===== config.mk =====
export PLATFORM = asap7
export DESIGN_NAME = shift_pattern_monitor
export DESIGN_NICKNAME = d
export VERILOG_FILES = /design/src/rtl/shift_pattern_monitor.sv
export SDC_FILE = /design/constraint.sdc
export NUM_CORES = 1
export LEC_CHECK = 0
export BUFFER_PORTS_ARGS = -buffer_cell BUFx4_ASAP7_75t_R
export CAP_MARGIN = 40
export CORE_MARGIN = 1
export CORE_UTILIZATION = 61
export CORNER = TC
export DETAILED_ROUTE_END_ITERATION = 8
export GPL_ROUTABILITY_DRIVEN = 0
export PLACE_DENSITY = 0.95
export SYNTH_ARGS = -nofsm -noshare
export SYNTH_HDL_FRONTEND = slang
export SYNTH_SLANG_ARGS = --single-unit

===== constraint.sdc =====
# times in ps, capacitances in fF
create_clock -name clk -period 860 [get_ports clk]
set_input_delay 172 -clock clk [delete_from_list [all_inputs] [get_ports clk]]
set_output_delay 172 -clock clk [all_outputs]
set_load 10 [all_outputs]

===== src/rtl/shift_pattern_monitor.sv =====
// shift_pattern_monitor
// Watches the 8-bit shift counter bus and checks that it follows the one-hot
// rotate-left sequence 0x01 -> 0x02 -> ... -> 0x80 -> 0x01.
// While the bus is locked it reports the live bit position and counts completed
// laps. A broken sequence while locked raises a sticky error and bumps a
// saturating fault counter, and the monitor then hunts for lock again.
module shift_pattern_monitor #(
    parameter int LAP_W       = 8,
    parameter int RESYNC_HITS = 2
) (
    input  logic             clk,
    input  logic             reset,
    input  logic [7:0]       count_in,
    output logic [2:0]       pos,
    output logic             pos_valid,
    output logic [LAP_W-1:0] lap_count,
    output logic             lap_tick,
    output logic             err,
    output logic [7:0]       err_count,
    output logic [1:0]       state
);

    typedef enum logic [1:0] {
        HUNT  = 2'd0,
        TRACK = 2'd1,
        FAULT = 2'd2
    } mon_state_t;

    localparam logic [2:0] HITS_TARGET = 3'(RESYNC_HITS);

    mon_state_t state_q;
    logic [7:0] prev;
    logic [2:0] hits;
    logic [2:0] hits_next;
    logic       prev_legal;
    logic       is_step;
    logic       is_hold;
    logic       is_wrap;
    logic [2:0] count_pos;

    // Bit index of a one-hot value; only used when the value is known to be one-hot.
    function automatic logic [2:0] onehot_index(input logic [7:0] v);
        logic [2:0] idx;
        idx = 3'd0;
        for (int i = 0; i < 8; i++) begin
            if (v[i]) begin
                idx = 3'(i);
            end
        end
        return idx;
    endfunction

    // Classify the incoming value against the previously sampled one.
    // A zero prev (after reset) is never legal, so no step can occur on the first edge.
    assign prev_legal = (prev != 8'h00) && ((prev & (prev - 8'd1)) == 8'h00);
    assign is_step    = prev_legal && (count_in == {prev[6:0], prev[7]});
    assign is_hold    = prev_legal && (count_in == prev);
    assign is_wrap    = (prev == 8'h80) && (count_in == 8'h01);
    assign count_pos  = onehot_index(count_in);
    assign hits_next  = hits + 3'd1;

    assign state = state_q;

    // Monitor state machine; every output is registered here.
    always_ff @(posedge clk) begin
        // NOTE: sequential state uses non-blocking assignments so every register
        // samples the pre-edge values of the others, matching real flop behaviour.
        if (reset) begin
            state_q   <= HUNT;
            prev      <= 8'h00;
            hits      <= 3'd0;
            pos       <= 3'd0;
            pos_valid <= 1'b0;
            lap_count <= '0;
            lap_tick  <= 1'b0;
            err       <= 1'b0;
            err_count <= 8'd0;
        end else begin
            // prev always follows the bus, including the value seen during FAULT,
            // so that value can be the first half of the next legal step.
            prev     <= count_in;
            lap_tick <= 1'b0;

            case (state_q)
                HUNT: begin
                    if (is_step) begin
                        if (hits_next == HITS_TARGET) begin
                            // Entry edge: a wrap seen here is deliberately not counted.
                            state_q   <= TRACK;
                            pos       <= count_pos;
                            pos_valid <= 1'b1;
                            hits      <= 3'd0;
                        end else begin
                            hits <= hits_next;
                        end
                    end else begin
                        hits <= 3'd0;
                    end
                end

                TRACK: begin
                    if (is_step) begin
                        pos <= count_pos;
                        if (is_wrap) begin
                            lap_count <= lap_count + LAP_W'(1);
                            lap_tick  <= 1'b1;
                        end
                    end else if (!is_hold) begin
                        // pos keeps its last good value; only pos_valid drops.
                        state_q   <= FAULT;
                        pos_valid <= 1'b0;
                        err       <= 1'b1;
                        if (err_count != 8'hFF) begin
                            err_count <= err_count + 8'd1;
                        end
                    end
                end

                FAULT: begin
                    state_q <= HUNT;
                    hits    <= 3'd0;
                end

                default: begin
                    state_q <= HUNT;
                    hits    <= 3'd0;
                end
            endcase
        end
    end

endmodule


===== asap7_excerpts/config.mk =====
# From asap7/config.mk (excerpt)
# A value set with ?= is a default, which the design's own settings replace.
export DONT_USE_CELLS          = *x1p*_ASAP7* *xp*_ASAP7*
export DONT_USE_CELLS          += SDF* ICG*
export MIN_ROUTING_LAYER       ?= M2
export MIN_CLK_ROUTING_LAYER   ?= M4
export MAX_ROUTING_LAYER       ?= M7

===== asap7_excerpts/tech.lef =====
# From asap7/lef/asap7_tech_1x_201209.lef (excerpt)
LAYER M1
  TYPE ROUTING ;
  DIRECTION VERTICAL ;
  PITCH 0.036 ;
  WIDTH 0.018 ;
END M1
LAYER M2
  TYPE ROUTING ;
  DIRECTION HORIZONTAL ;
  WIDTH 0.018 ;
  PITCH 0.045 0.036 ;
END M2
LAYER M3
  TYPE ROUTING ;
  DIRECTION VERTICAL ;
  PITCH 0.036 ;
  WIDTH 0.018 ;
END M3
LAYER M4
  TYPE ROUTING ;
  DIRECTION HORIZONTAL ;
  PITCH 0.048 ;
  WIDTH 0.024 ;
END M4
LAYER M5
  TYPE ROUTING ;
  DIRECTION VERTICAL ;
  PITCH 0.048 ;
  WIDTH 0.024 ;
END M5
LAYER M6
  TYPE ROUTING ;
  DIRECTION HORIZONTAL ;
  PITCH 0.064 ;
  WIDTH 0.032 ;
END M6
LAYER M7
  TYPE ROUTING ;
  DIRECTION VERTICAL ;
  PITCH 0.064 ;
  WIDTH 0.032 ;
  TYPE ROUTING ;
  DIRECTION VERTICAL ;
END M7
# From asap7/lef/asap7sc7p5t_28_R_1x_220121a.lef (excerpt)
SITE asap7sc7p5t
  CLASS CORE ;
  SIZE 0.054 BY 0.270 ;
END asap7sc7p5t

===== asap7_excerpts/setRC.tcl =====
# From asap7/setRC.tcl (excerpt)
# Resistance in kohm and capacitance in fF, per um of wire. Final timing uses extracted values instead.
set_layer_rc -layer M2 -resistance 4.62311E-02 -capacitance 1.84542E-01
set_layer_rc -layer M3 -resistance 3.63251E-02 -capacitance 1.53955E-01
set_layer_rc -layer M4 -resistance 2.03083E-02 -capacitance 1.89434E-01
set_layer_rc -layer M5 -resistance 1.93005E-02 -capacitance 1.71593E-01
set_layer_rc -layer M6 -resistance 1.18619E-02 -capacitance 1.76146E-01
set_layer_rc -layer M7 -resistance 1.25311E-02 -capacitance 1.47030E-01
set_wire_rc -signal -resistance 3.23151E-02 -capacitance 1.73323E-01
set_wire_rc -clock -resistance 5.13971E-02 -capacitance 1.44549E-01

===== asap7_excerpts/cells.lib =====
/* Excerpt of the cell library that the flow read, with its values unchanged. It holds, for a
   selection of cell families, the type with the most total area after synthesis (run 1). Some cells
   of the worst setup path after layout (run 1) are included. Some of that path's arcs have their
   delay table, in full. Of an arc's conditions, only those that set its delay on the path are kept.
   The other tables are samples, cut to their first index points. Units and nominal conditions, the
   same in each file, are given once. Other cells, attributes and tables are omitted. */
/* asap7/lib/NLDM/asap7sc7p5t_AO_RVT_TT_nldm_211120.lib.gz */
library (asap7sc7p5t_AO_RVT_TT_nldm_211120) {
  delay_model : table_lookup;
  capacitive_load_unit (1,ff);
  leakage_power_unit : "1pW";
  time_unit : "1ps";
  voltage_unit : "1V";
  nom_temperature : 25;
  nom_voltage : 0.7;
  operating_conditions (PVT_0P7V_25C) {
    process : 1;
    temperature : 25;
    voltage : 0.7;
  }
  lu_table_template (delay_template_7x7_x1) {
    variable_1 : input_net_transition;
    variable_2 : total_output_net_capacitance;
  }
  cell (AO32x1_ASAP7_75t_R) {
    area : 0.11664;
    pin (Y) {
      direction : output;
      function : "(A1 * A2 * A3) + (B1 * B2)";
      max_capacitance : 46.08;
      timing () {
        related_pin : "B2";
        timing_sense : positive_unate;
        timing_type : combinational;
        when : "(A1 * A2 * !A3 * B1)";
        cell_fall (delay_template_7x7_x1) {
          index_1 ("5, 10, 20, 40, 80, 160, 320");
          index_2 ("0.72, 1.44, 2.88, 5.76, 11.52, 23.04, 46.08");
          values ( \
            "28.6414, 32.1138, 37.8189, 47.9293, 66.9643, 104.47, 179.219", \
            "30.1156, 33.5554, 39.3002, 49.4119, 68.4607, 105.965, 180.709", \
            "33.2229, 36.674, 42.4203, 52.5362, 71.5916, 109.096, 183.842", \
            "39.9461, 43.3726, 49.0534, 59.1734, 78.2181, 115.872, 190.66", \
            "50.4957, 54.0789, 59.9795, 70.2046, 89.2838, 126.811, 201.546", \
            "65.193, 69.0687, 75.1756, 85.5626, 104.737, 142.461, 217.266", \
            "85.2329, 89.6443, 96.2307, 106.996, 126.301, 163.885, 239.143" \
          );
        }
      }
    }
    pin (A1) {
      direction : input;
      capacitance : 0.502399;
      rise_capacitance : 0.498511;
      fall_capacitance : 0.502399;
    }
    pin (A2) {
      direction : input;
      capacitance : 0.416872;
      rise_capacitance : 0.416872;
      fall_capacitance : 0.413182;
    }
    pin (A3) {
      direction : input;
      capacitance : 0.465327;
      rise_capacitance : 0.465327;
      fall_capacitance : 0.461051;
    }
    pin (B1) {
      direction : input;
      capacitance : 0.443051;
      rise_capacitance : 0.443051;
      fall_capacitance : 0.443037;
    }
    pin (B2) {
      direction : input;
      capacitance : 0.401133;
      rise_capacitance : 0.401133;
      fall_capacitance : 0.395474;
    }
  }
}
/* asap7/lib/NLDM/asap7sc7p5t_INVBUF_RVT_TT_nldm_220122.lib.gz */
library (asap7sc7p5t_INVBUF_RVT_TT_nldm_211120) {
  cell (INVx1_ASAP7_75t_R) {
    area : 0.04374;
    leakage_power () {
      value : 51.1588;
    }
    pin (Y) {
      direction : output;
      function : "!A";
      max_capacitance : 46.08;
    }
    pin (A) {
      direction : input;
      capacitance : 0.619928;
      rise_capacitance : 0.619928;
      fall_capacitance : 0.619647;
    }
  }
}
/* asap7/lib/NLDM/asap7sc7p5t_SEQ_RVT_TT_nldm_220123.lib */
library (asap7sc7p5t_SEQ_RVT_TT_nldm_220123) {
  power_lut_template (passive_power_template_7x1) {
    variable_1 : input_transition_time;
  }
  cell (DFFHQNx1_ASAP7_75t_R) {
    area : 0.2916;
    leakage_power () {
      value : 229.737;
    }
    pin (QN) {
      direction : output;
      function : "IQN";
      max_capacitance : 46.08;
    }
    pin (CLK) {
      direction : input;
      capacitance : 0.474736;
      rise_capacitance : 0.474467;
      fall_capacitance : 0.474736;
      internal_power () {
        when : "(!D * !QN)";
        fall_power (passive_power_template_7x1) {
          index_1 ("5, 10, 20");
          values ( \
            "0.573837, 0.570405, 0.564506" \
          );
        }
      }
    }
    pin (D) {
      direction : input;
      capacitance : 0.558822;
      rise_capacitance : 0.558822;
      fall_capacitance : 0.555706;
    }
    ff (IQN,IQNN) {
      clocked_on : "CLK";
      next_state : "!D";
    }
  }
}
/* asap7/lib/NLDM/asap7sc7p5t_SIMPLE_RVT_TT_nldm_211120.lib.gz */
library (asap7sc7p5t_SIMPLE_RVT_TT_nldm_211120) {
  lu_table_template (delay_template_7x7_x1) {
    variable_1 : input_net_transition;
    variable_2 : total_output_net_capacitance;
  }
  cell (AND2x2_ASAP7_75t_R) {
    area : 0.08748;
    leakage_power () {
      value : 149.786;
    }
    pin (Y) {
      direction : output;
      function : "(A * B)";
      max_capacitance : 92.16;
    }
    pin (A) {
      direction : input;
      capacitance : 0.483326;
      rise_capacitance : 0.483326;
      fall_capacitance : 0.470103;
    }
    pin (B) {
      direction : input;
      capacitance : 0.526322;
      rise_capacitance : 0.526025;
      fall_capacitance : 0.526322;
    }
  }
  cell (NAND2x1_ASAP7_75t_R) {
    area : 0.08748;
    pin (Y) {
      direction : output;
      function : "(!A) + (!B)";
      max_capacitance : 46.08;
      timing () {
        related_pin : "A";
        timing_sense : negative_unate;
        timing_type : combinational;
        cell_rise (delay_template_7x7_x1) {
          index_1 ("5, 10, 20, 40, 80, 160, 320");
          index_2 ("0.72, 1.44, 2.88, 5.76, 11.52, 23.04, 46.08");
          values ( \
            "10.3771, 13.3413, 19.1228, 30.5845, 53.379, 98.8811, 189.833", \
            "12.0925, 15.154, 20.9162, 32.3863, 55.2153, 100.62, 191.583", \
            "15.7507, 18.7545, 24.5881, 36.0576, 58.8838, 104.254, 195.214", \
            "21.3315, 25.3203, 32.1452, 43.7216, 66.2966, 111.945, 202.613", \
            "29.1912, 34.8475, 43.9521, 58.3469, 81.6269, 126.7, 217.199", \
            "40.4332, 48.1528, 60.5689, 80.4883, 110.823, 157.212, 247.532", \
            "57.4361, 67.6185, 84.5849, 111.54, 153.242, 214.379, 309.309" \
          );
        }
      }
    }
    pin (A) {
      direction : input;
      capacitance : 0.990183;
      rise_capacitance : 0.990183;
      fall_capacitance : 0.953971;
    }
    pin (B) {
      direction : input;
      capacitance : 0.990331;
      rise_capacitance : 0.988843;
      fall_capacitance : 0.990331;
    }
  }
  cell (OR5x1_ASAP7_75t_R) {
    area : 0.11664;
    pin (Y) {
      direction : output;
      function : "(A) + (B) + (C) + (D) + (E)";
      max_capacitance : 46.08;
      timing () {
        related_pin : "A";
        timing_sense : positive_unate;
        timing_type : combinational;
        cell_fall (delay_template_7x7_x1) {
          index_1 ("5, 10, 20, 40, 80, 160, 320");
          index_2 ("0.72, 1.44, 2.88, 5.76, 11.52, 23.04, 46.08");
          values ( \
            "36.8071, 41.353, 48.6272, 60.4878, 81.0012, 119.188, 194.038", \
            "37.5952, 42.1319, 49.4016, 61.2732, 81.7868, 119.969, 194.811", \
            "39.6662, 44.2094, 51.4692, 63.3391, 83.8925, 122.037, 196.901", \
            "45.0645, 49.4377, 56.6735, 68.7139, 89.2753, 127.391, 202.287", \
            "54.0777, 58.7202, 66.1094, 78.1715, 98.5103, 136.784, 211.576", \
            "67.3983, 72.0429, 79.4528, 91.5553, 112.456, 150.986, 225.877", \
            "86.2569, 91.3005, 98.9752, 111.239, 132.192, 170.899, 246.521" \
          );
        }
      }
    }
    pin (A) {
      direction : input;
      capacitance : 0.516661;
      rise_capacitance : 0.516661;
      fall_capacitance : 0.515297;
    }
    pin (B) {
      direction : input;
      capacitance : 0.469667;
      rise_capacitance : 0.458156;
      fall_capacitance : 0.469667;
    }
    pin (C) {
      direction : input;
      capacitance : 0.468006;
      rise_capacitance : 0.456165;
      fall_capacitance : 0.468006;
    }
    pin (D) {
      direction : input;
      capacitance : 0.468636;
      rise_capacitance : 0.457041;
      fall_capacitance : 0.468636;
    }
    pin (E) {
      direction : input;
      capacitance : 0.505944;
      rise_capacitance : 0.493509;
      fall_capacitance : 0.505944;
    }
  }
  cell (XNOR2x2_ASAP7_75t_R) {
    area : 0.16038;
    leakage_power () {
      value : 236.537;
    }
    pin (Y) {
      direction : output;
      function : "(A * B) + (!A * !B)";
      max_capacitance : 92.16;
    }
    pin (A) {
      direction : input;
      capacitance : 0.972655;
      rise_capacitance : 0.968393;
      fall_capacitance : 0.972655;
    }
    pin (B) {
      direction : input;
      capacitance : 0.940348;
      rise_capacitance : 0.940348;
      fall_capacitance : 0.83577;
    }
  }
}

After elaboration in Yosys (flattened, before gate mapping)
Cells that the tools add are included.
Widths: inputs -> output; s select.
{ "classes": {"n_eq_ne": 12, "add_sub_neg": 4, "bitwise_logic": 4, "muxes": 25, "n_reduce_logical": 15} }
{ "op_table": {"columns": ["op", "n"], "rows": [
  ["$mux 3", 11],
  ["$add 8x1->8 const B", 2],
  ["$eq 8x8->1", 2],
  ["$pmux 3 s2", 2],
  ["$reduce_and 4->1", 3],
  ["$ne 2x2->1 const B", 5],
  ["$and 8x8->8", 1],
  ["$eq 8x1->1 const B", 1],
  ["$eq 8x8->1 const B", 1],
  ["$logic_not 8->1", 1],
  ["$mux 2", 4],
  ["$ne 8x8->1 const B", 1],
  ["$reduce_bool 8->1", 1],
  ["$sub 8x1->8 const B", 1],
  ["$mux 1", 6],
  ["$reduce_and 3->1", 2],
  ["$reduce_and 5->1", 1],
  ["$logic_and 1x1->1", 4],
  ["$pmux 2 s2", 1],
  ["$add 3x1->3 const B", 1],
  ["$eq 3x2->1 const B", 1],
  ["$not 1->1", 3],
  ["$reduce_or 3->1", 1],
  ["$eq 2x1->1 const B", 1],
  ["other kinds (3)", 3]
]} }
{ "word_totals": {"out_inout_bits": 24, "input_bits": 10, "ff_bits": 35, "word_cells": 69} }

Logic depth before layout (Yosys ltp)
Gate-level depths: netlist (run 1).
{ "depth": {"word_depth": 10, "ltp_mapped": 8, "mapped_depth_nobuf": 6} }

Worst setup path before layout (run 1)
No wires, ideal clock.
{ "synth_timing": {"kind": "input port to flip-flop", "from": "input port count_in[6]", "to": "register lap_count[7]", "t_arrival_ps": 426.0, "slack_ps": 418.8, "path_stages": 7, "setup_ps": 15.2, "n_path_buf": 1, "required_ps": 844.8, "cell_sequence": "OR4x1 -> OR5x1 -> OR5x1 -> BUFx3 -> OR5x1 -> XNOR2x1 -> AND2x4"} }
{ "synth_via": {"elab_chain_cells": 3, "word_cells_on_any_way": 5, "cone_classes": "eq/ne: 2; reduce/logical: 3"} }
{ "synth_lines": {"columns": ["item", "line_no", "text"], "rows": [
  ["start, declared", "13", "input logic [7:0] count_in,"],
  ["$eq 8x8->1 or $eq 8x1->1 (tied branches)", "56, 58", null],
  ["$logic_and 1x1->1 (on tied branches)", "56, 58", null],
  ["$reduce_and 3->1 (no line) (*)", null, null],
  ["end signal, assigned", "105", "lap_count <= lap_count + LAP_W'(1);"],
  ["end, declared", "16", "output logic [LAP_W-1:0] lap_count,"]
]} }
Every way passes the cells marked *; elsewhere a longest branch is shown, timed or not.
A chain may end at the register's enable or synchronous reset.

Worst setup path after layout (run 1)
{ "layout_timing": {"from": "input port count_in[7]", "to": "register pos_valid"} }
{ "layout_via": {"elab_chain_cells": 4, "word_cells_on_any_way": 8, "cone_classes": "eq/ne: 5; reduce/logical: 3"} }
{ "layout_lines": {"columns": ["item", "line_no", "text"], "rows": [
  ["$eq 8x8->1 (on tied branches)", "57, 56", null],
  ["$logic_and 1x1->1 (on tied branches)", "57, 56", null],
  ["$ne 2x2->1 (no line)", null, null],
  ["$reduce_and 5->1 (no line) (*)", null, null],
  ["end signal, assigned", "73", "pos_valid <= 1'b0;"],
  ["end signal, assigned", "91", "pos_valid <= 1'b1;"],
  ["end signal, assigned", "111", "pos_valid <= 1'b0;"],
  ["end, declared", "15", "output logic pos_valid,"]
]} }
Marked as above.

Use of the excerpt's cells after synthesis (run 1)
{ "synth_cell_usage": {"columns": ["lib_cell", "n", "area_um2"], "rows": [
  ["DFFHQNx1", 35, 10.206],
  ["XNOR2x2", 13, 2.085],
  ["AND2x2", 21, 1.837],
  ["INVx1", 38, 1.662],
  ["NAND2x1", 9, 0.787],
  ["OR5x1", 4, 0.467],
  ["AO32x1", 1, 0.117],
  ["other types (22)", 108, 11.606],
  ["all cells", 229, 28.766]
]} }

Cell delays on the worst setup path of the routed design (run 1)
Extracted parasitics: loads include the wires, and delays are computed at the effective capacitance, not at the whole load.
{ "layout_launch": {"kind": "input port to flip-flop", "input_arrival_ps": 172.0} }
{ "layout_path_arcs": {"columns": ["lib_cell", "pins", "edges", "input_wire_delay_ps", "in_slew_ps", "fanout", "load_cap_fF", "arc_delay_ps", "out_arrival_ps"], "rows": [
  ["BUFx4", "A->Y", "rise->rise", 0.0, 0.1, 6, 4.77, 24.3, 196.4],
  ["XNOR2x2", "B->Y", "rise->fall", 0.6, 18.2, 1, 0.93, 36.4, 233.4],
  ["OR4x1", "C->Y", "fall->fall", 0.1, 10.5, 1, 0.82, 37.7, 271.2],
  ["OR5x1", "A->Y", "fall->fall", 0.1, 14.6, 1, 0.54, 37.4, 308.7],
  ["AO32x1", "B2->Y", "fall->fall", 0.1, 14.5, 14, 13.03, 72.9, 381.7],
  ["NAND2x1", "A->Y", "fall->rise", 2.6, 100.0, 3, 2.84, 47.8, 432.0],
  ["AO33x2", "A3->Y", "rise->rise", 0.2, 51.7, 1, 0.65, 36.1, 468.2]
]} }
{ "layout_capture": {"t_arrival_ps": 468.3, "required_ps": 900.1, "slack_ps": 431.8} }

==> results of run 1 <==
==> final cells by class <==
cell class,count,area share
Timing Repair Buffer,33,0.0978
Sequential cell,35,0.296
Inverter,38,0.0483
Multi-Input combinational cell,148,0.473
Tap cell,50,0.0423
Clock buffer,8,0.0419
==> per-layer routing <==
| layer | global-route usage | vias up | share of wire | routed length (um) |
|---|---|---|---|---|
| M1 | - | 823 | - | - |
| M2 | 0.172 | 1081 | 0.37 | 190 |
| M3 | 0.179 | 127 | 0.50 | 258 |
| M4 | 0.0333 | 28 | 0.087 | 45 |
| M5 | 0.0410 | 0 | 0.042 | 22 |
| M6 | 0 | 0 | 0 | 0 |
| M7 | 0 | - | 0 | 0 |
==> through the flow <==
step           cells  area [sq um]
3_3_place_gp     304          33.0
6_report         312          34.4
4_1_cts          312          34.4
5_1_grt          312          34.4
3_5_place_dp     304          33.0
2_1_floorplan    229          28.8
==> state kept, by name, summed over array words and instances (netlist names) <==
signal and cells:
err 1, prev 8, hits 3, pos_valid 1, lap_count 8, lap_tick 1
pos 3, state 2, err_count 8
==> cell usage in the layout (no fill, tap or decap) <==
master    count
XNOR2x1       2
XOR2x2        9
OA31x2        1
AOI21x1       6
AND2x4        1
OA21x2        4
OAI22x1       1
INVx1        38
BUFx4        33
BUFx24        2
XNOR2x2      13
OR4x1         7
BUFx2         5
NAND2x1       9
NAND3x1       3
OR2x2         2
AND5x1        2
AOI211x1      3
BUFx10        1
AO21x1       14
AND4x1        7
AND2x2       21
OR5x1         4
DFFHQNx1     35
OA211x2       3
AO32x1        1
OR3x1        10
OAI21x1       2
AO33x2        1
AND3x1       11
NOR2x1       11
==> power groups by stage <==
stage | clock (W) | sequential, W | combinational [W]
3_5_place_dp | 0 | 0.0000513 | 0.0000107
5_1_grt | 0.0000533 | 0.0000492 | 0.0000112
6_report | 0.0000515 | 0.0000492 | 0.0000108
2_1_floorplan | 0 | 0.0000510 | 0.00000842
3_3_place_gp | 0 | 0.0000513 | 0.0000105
4_1_cts | 0.0000518 | 0.0000491 | 0.0000108
==> cells in the mapped netlist, types with 2 or more instances <==
cell type	instances
OR2x2	2
AOI211x1	3
AND3x1	11
OR5x1	4
AOI21x1	6
AND5x1	2
INVx1	38
DFFHQNx1	35
OA21x2	4
OR3x1	10
AND4x1	7
XOR2x2	9
BUFx2	7
NAND3x1	3
AND2x2	21
AO21x1	14
XNOR2x1	2
NAND2x1	9
OAI21x1	2
XNOR2x2	13
NOR2x1	11
OA211x2	3
OR4x1	7
==> kinds of logic after synthesis <==
| logic type | after synthesis | synth area share |
|---|---|---|
| buffers and inverters | 46 | 0.0786 |
| XOR/XNOR | 24 | 0.135 |
| AO/OA/AOI/OAI | 36 | 0.141 |
| AND/OR/NAND/NOR | 88 | 0.290 |
| flip-flops | 35 | 0.355 |
==> path summary, 6_finish.rpt <==
| kind | start | end | slack (ps) |
|---|---|---|---|
| max | count_in[7] | pos_valid | 432 |
| min | err | err | 53 |
| max reg2reg | prev[1] | pos_valid | 488 |
| min reg2reg | err | err | 53 |
==> critical path, delay by kind of cell <==
kind                   cells  cell delay [ps]
XOR/XNOR                   1               36
AND/OR/NAND/NOR            3              123
buffers and inverters      1               24
AO/OA/AOI/OAI              2              109
==> flow_metrics.py, run 1 <==
metrics = {
    "placement": {
        "post-place-ws_ps": 377,
        "port_buffers": 33,
        "dpl.hpwl_um": 369,
    },
    "power_and_ir_drop": {
        "p_clk_frac": 0.462,
        "p_comb_frac": 0.097,
        "share_seq_of_total_power": 0.441,
        "p_leak_nw": 33.6,
        "vdd_drop_max_mv": 1.01,
        "powerDensity_nw_per_um2": 3240,
        "total_power_w": 0.000111,
        "p_sw_frac": 0.211,
        "p_switching_w": 0.0000236,
        "internal-power_w": 0.0000879,
    },
    "layout": {
        "nFillCells": 215,
        "seq_area_sq_um": 10.2,
        "synthToLayoutAreaGrowth_pct": 19.7,
        "multi_input_area_sq_um": 16.3,
        "drive_above_1_share": 0.366,
        "antenna_cells": 0,
        "utilization": 0.750,
        "nets": 271,
    },
    "clock_tree": {
        "cts_root_buffer": "BUFx2",
        "cts_tree": "done",
        "cts_buffers": 5,
        "clk_pin_slew_ps": 34,
        "cts_setup_buffers": 0,
        "cts.sinks": 35,
        "htreeDepth": 2,
        "hold_buffers": 0,
        "clock_path_buffers": 2,
        "cts_resized": 0,
        "clk_latency_ps": 55,
    },
    "detailed_routing": {
        "drc": 0,
        "drt-wirelength-per-cell_um": 1.66,
        "drt_wl_total_um": 518,
        "viasPerCell": 6.60,
        "first_pass_iters": 4,
        "detail-route-antenna-nets": 0,
        "drtIter0Drc": 59,
        "vias": 2059,
    },
    "sta": {
        "period_share": 0.498,
        "min_period_ps": 428,
        "holdWs_ps": 53.5,
        "rsz0062_at_grt": "no",
        "fin_worst_skew_ps": 5.08,
        "fin_ws_ps": 432,
        "slew_viol_final": 0,
        "relSlewSlack": 0.450,
        "finalSetupViolCount": 0,
        "hold_viol": 0,
        "fmax_mhz": 2340,
        "worst_pin_slew_ps": 176,
        "tns_ps": 0,
    },
    "synthesis": {
        "post_synth_inst_count": 229,
        "yosysUniqueCellTypes": 29,
        "netlist_top_cells_area": "DFFHQNx1 (35%), XNOR2x2 (7.2%), AND2x2 (6.4%), INVx1 (5.8%), XOR2x2 (5.0%)",
        "yosysSeqAreaShare": 0.355,
        "async_reset_ff_frac": 0,
        "synth_top_area_frac": 0.355,
        "syn_nets": 239,
        "synth_area_per_cell_sq_um": 0.126,
        "synth_top_area_cell": "DFFHQNx1",
        "ys.flop_type": "DFFHQNx1",
        "synth.cell_area_sq_um": 28.8,
        "yosysWarnings": 1,
        "synth_seq_cells": 35,
    },
    "critical_path": {
        "critPathKind": "input pin to flop",
        "slowest_delay_ps": 73,
        "slowest_stage": "AO32x1",
        "required_ps": 900,
        "start_kind": "input pin",
        "end_kind": "flop",
        "cp_max_fo": 14,
        "r2r.worst_path.cells": 6,
        "cp.arrival_ps": 468,
        "crit_chain": "BUFx4, XNOR2x2, OR4x1, OR5x1, AO32x1, NAND2x1, AO33x2",
    },
    "floorplan": {
        "die_y_um": 8.87,
        "die_x_um": 8.87,
        "ios": 34,
        "row_count": 25,
        "core_sq_um": 45.9,
        "dieArea_sq_um": 78.6,
        "start_util": 0.626,
    },
    "global_route": {
        "grt_max_degree": 27,
        "grt_pass1_wl_um": 860,
        "grt_use_total": 0.0874,
        "grt_overflow_total": 0,
        "grt_pass1_vias": 1940,
    },
    "worst_hold_path": {
        "holdPathStages": 1,
        "worstHoldPathType": "flop to flop",
    },
    "run": {
        "maxCapViolations": 0,
    },
    "status": {
        "status": "finished, final reports clean",
    },
}
Note: power is estimated with default switching activity, not from simulation.
==> inputs of run 2 (changes only) <==
Settings changed: CORE_UTILIZATION 61 to 57, PLACE_DENSITY 0.95 to 0.93.
Clock period 860 ps to 440 ps, I/O delays scaled along.
==> flow_metrics.py, run 2 (synthesis gave the netlist of run 1 again) <==
metrics = {
    "power_and_ir_drop": {
        "p_sw_frac": 0.247,
        "p_leak_nw": 32.5,
        "p_switching_w": 0.0000420,
        "vdd_drop_max_mv": 1.39,
        "powerDensity_nw_per_um2": 5020,
        "share_seq_of_total_power": 0.565,
        "internal-power_w": 0.000128,
        "p_comb_frac": 0.124,
        "p_clk_frac": 0.310,
    },
    "critical_path": {
        "critPathKind": "flop to flop",
        "crit_chain": "XNOR2x2, OR4x1, OR5x1, AO32x1, BUFx3, NAND3x1, AND3x1",
        "cp.arrival_ps": 387,
        "cp_max_fo": 11,
        "end_kind": "flop",
        "start_kind": "flop",
        "slowest_stage": "DFFHQNx1",
        "required_ps": 479,
        "slowest_delay_ps": 77,
    },
    "clock_tree": {
        "clk_pin_slew_ps": 33,
        "cts_setup_buffers": 0,
        "clock_path_buffers": 2,
        "hold_buffers": 0,
        "cts_tree": "done",
        "htreeDepth": 2,
        "cts_resized": 0,
        "clk_latency_ps": 52,
        "cts.sinks": 35,
        "cts_root_buffer": "BUFx2",
        "cts_buffers": 5,
    },
    "sta": {
        "slew_viol_final": 0,
        "fin_worst_skew_ps": 4.57,
        "min_period_ps": 348,
        "hold_viol": 0,
        "finalSetupViolCount": 0,
        "period_share": 0.791,
        "worst_pin_slew_ps": 72.6,
        "rsz0062_at_grt": "no",
        "tns_ps": 0,
        "relSlewSlack": 0.773,
        "fmax_mhz": 2870,
        "fin_ws_ps": 92.0,
    },
    "layout": {
        "finalInstanceArea_sq_um": 33.9,
        "synthToLayoutAreaGrowth_pct": 17.8,
        "final_cell_mix": "INVx1 (38), DFFHQNx1 (35), BUFx4 (33), AND2x2 (21), AO21x1 (14)",
        "nets": 273,
        "antenna_cells": 0,
        "final_common_cell": "INVx1",
        "nFillCells": 237,
        "reg.largest.list": "err_count: 8 flops, lap_count: 8 flops, prev: 8 flops",
        "drive_above_1_share": 0.371,
    },
    "detailed_routing": {
        "vias": 1985,
        "drt_wl_total_um": 482,
        "viasPerCell": 6.28,
        "drc": 0,
        "drt-wirelength-per-cell_um": 1.53,
        "drtIter0Drc": 27,
        "first_pass_iters": 3,
        "detail-route-antenna-nets": 0,
    },
    "placement": {
        "place_area_sq_um": 33.2,
        "post-place-ws_ps": 47.5,
        "dpl.hpwl_um": 385,
        "port_buffers": 33,
    },
    "global_route": {
        "grt_pass1_vias": 1829,
        "grt_overflow_total": 0,
        "grt_pass1_wl_um": 802,
        "grt_use_total": 0.0777,
        "grt_max_degree": 17,
    },
    "floorplan": {
        "ios": 34,
        "dieArea_sq_um": 82.9,
        "die_y_um": 9.10,
        "start_util": 0.579,
        "die_x_um": 9.10,
        "core_sq_um": 49.7,
        "row_count": 26,
    },
    "worst_hold_path": {
        "worstHoldPathType": "flop to flop",
    },
    "status": {
        "status": "finished, final reports clean",
    },
    "run": {
        "maxCapViolations": 0,
    },
}
==> run 2: cell count changes in the layout (fill, tap and decap cells not counted), sizes merged <==
| cell | previous run | this run |
|---|---|---|
| BUF | 41 | 43 |
==> run 2: stage by stage <==
step           power, W  hold WS, ps   util  cells
2_1_floorplan  0.000116         52.2      -    229
3_3_place_gp   0.000121         54.4  0.669    308
3_5_place_dp   0.000121         54.6  0.669    308
4_1_cts        0.000171         53.8  0.683    316
5_1_grt        0.000174         57.1  0.683    316
6_report       0.000170         53.6  0.683    316
==> run 2: cell type report <==
type,count,area (sq um),share of cell area
inverters,38,1.66,0.0490
flip-flops and latches,35,10.2,0.301
well taps,52,1.52,0.0447
clock buffers,8,0.671,0.0198
multi-input cells,148,16.3,0.481
repair buffers,35,3.54,0.105
==> run 2: path summary, 6_finish.rpt <==
kind	depth (start not counted)	slack [ps]	to	start
hold / removal	1	54	err	err
setup reg to reg	7	92	err_count[4]	prev[1]
setup / recovery	7	92	err_count[4]	prev[1]
hold reg to reg	1	54	err	err
==> run 2: metal layers <==
layer  routed length [um]  part of all wire  global-route usage  up-vias
M7                      0                 0                   0        -
M6                      0                 0                   0        0
M5                     22             0.046              0.0311        0
M4                     43             0.089              0.0195       23
M3                    228              0.47               0.155      106
M2                    187              0.39               0.172     1031
M1                      -                 -                   -      825
==> run 2: worst max-delay path, delay by kind of cell, from the launching register on <==
| kind | cells | cell delay (ps) |
|---|---|---|
| buf+inv | 1 | 37 |
| compound gates | 1 | 45 |
| simple gates | 4 | 129 |
| flops | 1 | 77 |
| xor+xnor | 1 | 44 |
==> run 2: power by group through the flow <==
stage	Sequential, W	Combinational (W)	Clock, W
after floorplan	0.0000996	0.0000164	0
after CTS	0.0000961	0.0000211	0.0000534
after global routing	0.0000962	0.0000219	0.0000557
after global placement	0.000100	0.0000208	0
after detailed placement	0.000100	0.0000210	0
final	0.0000961	0.0000212	0.0000527
==> inputs of run 3 (changes only) <==
Settings changed: ABC_AREA from default to 1, CORE_UTILIZATION 57 to 52, PLACE_DENSITY 0.93 to 0.9.
Clock period 440 ps to 307 ps, I/O delays scaled along.
==> flow_metrics.py, run 3 <==
metrics = {
    "detailed_routing": {
        "drtIter0Drc": 32,
        "detail-route-antenna-nets": 0,
        "drc": 0,
        "vias": 2058,
        "drt_wl_total_um": 486,
        "viasPerCell": 5.72,
        "first_pass_iters": 3,
        "drt-wirelength-per-cell_um": 1.35,
    },
    "synthesis": {
        "yosysUniqueCellTypes": 27,
        "yosysSeqAreaShare": 0.322,
        "async_reset_ff_frac": 0,
        "synth_seq_cells": 35,
        "syn_nets": 267,
        "synth_top_area_frac": 0.322,
        "synth_area_per_cell_sq_um": 0.123,
        "ys.flop_type": "DFFHQNx1",
        "post_synth_inst_count": 257,
        "yosysWarnings": 1,
        "synth_top_area_cell": "DFFHQNx1",
        "synthMostInstantiatedCell": "INVx1",
        "yosys-top-cells-count": "INVx1 (39), NOR2x1 (37), DFFHQNx1 (35), NAND2x1 (35), AOI21x1 (19)",
        "netlist_top_cells_area": "DFFHQNx1 (32%), NOR2x1 (10%), NAND2x1 (9.7%), XNOR2x2 (8.6%), AOI21x1 (7.0%)",
        "synth.cell_area_sq_um": 31.7,
    },
    "worst_hold_path": {
        "min_to": "prev[4]",
        "worstHoldPathType": "input pin to flop",
        "hp-start": "count_in[4]",
        "holdPathStages": 3,
    },
    "floorplan": {
        "die_x_um": 9.80,
        "ios": 34,
        "start_util": 0.538,
        "die_y_um": 9.80,
        "row_count": 28,
        "core_sq_um": 58.8,
        "dieArea_sq_um": 96.1,
    },
    "critical_path": {
        "timing.rr.start": "prev[2]",
        "cp-startpoint": "prev[2]",
        "required_ps": 345,
        "end_kind": "flop",
        "cp_max_fo": 10,
        "critPathKind": "flop to flop",
        "start_kind": "flop",
        "r2r_setup_slack_ps": 8,
        "r2r.worst_path.cells": 10,
        "cp.arrival_ps": 337,
        "r2r_end": "err_count[7]",
    },
    "global_route": {
        "grt_pass1_wl_um": 823,
        "grt_use_total": 0.0656,
        "grt_overflow_total": 0,
        "grt_max_degree": 23,
        "grt_pass1_vias": 1974,
    },
    "placement": {
        "post-place-ws_ps": 7.56,
        "port_buffers": 33,
        "dpl.hpwl_um": 390,
    },
    "layout": {
        "nets": 314,
        "drive_above_1_share": 0.332,
        "final_cell_mix": "INVx1 (39), NOR2x1 (37), NAND2x1 (35), DFFHQNx1 (33), BUFx4 (33)",
        "synthToLayoutAreaGrowth_pct": 20.3,
        "reg.largest.list": "err_count: 8 flops, lap_count: 8 flops, prev: 8 flops",
        "antenna_cells": 0,
        "final_common_cell": "INVx1",
    },
    "clock_tree": {
        "htreeDepth": 2,
        "clk_latency_ps": 52,
        "clock_path_buffers": 2,
        "cts_root_buffer": "BUFx2",
        "cts.sinks": 35,
        "hold_buffers": 0,
        "clk_pin_slew_ps": 33,
        "cts_tree": "done",
        "cts_buffers": 5,
    },
    "sta": {
        "relSlewSlack": 0.647,
        "slew_viol_final": 0,
        "min_period_ps": 299,
        "finalSetupViolCount": 0,
        "period_share": 0.975,
        "fmax_mhz": 3340,
        "hold_viol": 0,
        "worst_pin_slew_ps": 113,
        "holdWs_ps": 35.6,
        "fin_ws_ps": 7.80,
        "tns_ps": 0,
        "fin_worst_skew_ps": 4.89,
    },
    "power_and_ir_drop": {
        "powerDensity_nw_per_um2": 6780,
        "vdd_drop_max_mv": 1.94,
        "p_leak_nw": 35.3,
    },
    "status": {
        "status": "finished, final reports clean",
    },
    "run": {
        "maxCapViolations": 0,
    },
}
run 3: cell type report:
class                           count  area, sq um
Fill cell                         299         20.7
Multi-Input combinational cell    172         18.8
Tap cell                           56         1.63
Sequential cell                    35         10.2
Timing Repair Buffer               48         4.80
Clock buffer                        7        0.685
Inverter                           42         1.91
run 3: cells by family (layout without fill, tap and decap cells):
family | count (synthesis) | after routing | share of synthesized area
buf+inv | 50 | 97 | 0.0834
xor+xnor | 24 | 24 | 0.122
flops | 35 | 35 | 0.322
simple gates | 105 | 105 | 0.316
compound gates | 43 | 43 | 0.156
run 3: per-stage QoR:
stage / std cells / total power [W] / instance area [sq um] / utilization
after floorplan: 257 / 0.000174 / 31.7 / -
after global placement: 346 / 0.000181 / 36.7 / 0.624
after detailed placement: 346 / 0.000181 / 36.7 / 0.624
after CTS: 353 / 0.000257 / 37.4 / 0.636
after global routing: 360 / 0.000264 / 38.1 / 0.648
final: 360 / 0.000258 / 38.1 / 0.648
run 3: how the worst max path moves through the flow:
| stage | depth (start not counted) | slack (ps) | to |
|---|---|---|---|
| after floorplan | 10 | 17 | err_count[0] |
| after global placement | 9 | 11 | err |
| after detailed placement | 9 | 8 | err |
| after CTS | 10 | 3 | err_count[7] |
| after global routing | 10 | -0.7 | err_count[7] |
| final | 10 | 8 | err_count[7] |
run 3: layer usage:
metal,share of wire,GRT usage,routed length [um],vias up
M1,-,-,-,879
M2,0.39,0.139,190,1073
M3,0.50,0.130,245,81
M6,0,0,0,0
M7,0,0,0,-
M4,0.072,0.0268,35,25
M5,0.031,0.0231,15,0
run 3: power breakdown:
part | switching (W) | internal [W] | leakage, nW
clock | 0.0000440 | 0.0000361 | 0.784
sequential | 0.00000287 | 0.000135 | 7.83
combinational | 0.0000201 | 0.0000201 | 26.7
run 3: worst max-delay path, stage by stage, from the launching register on:
cell	delay [ps]
DFFHQNx1	76
NAND2x2	31
NOR2x2	18
NAND3x1	21
NOR2x1	17
OAI21x1	31
OAI21x1	26
BUFx6f	31
INVx3	10
NAND2x1	9
AOI21x1	11
run 3: timing repair:
action                     4_1_cts  5_1_grt
setup endpoints to repair        0       12
setup buffers                    0        7
gates resized for setup          0        2
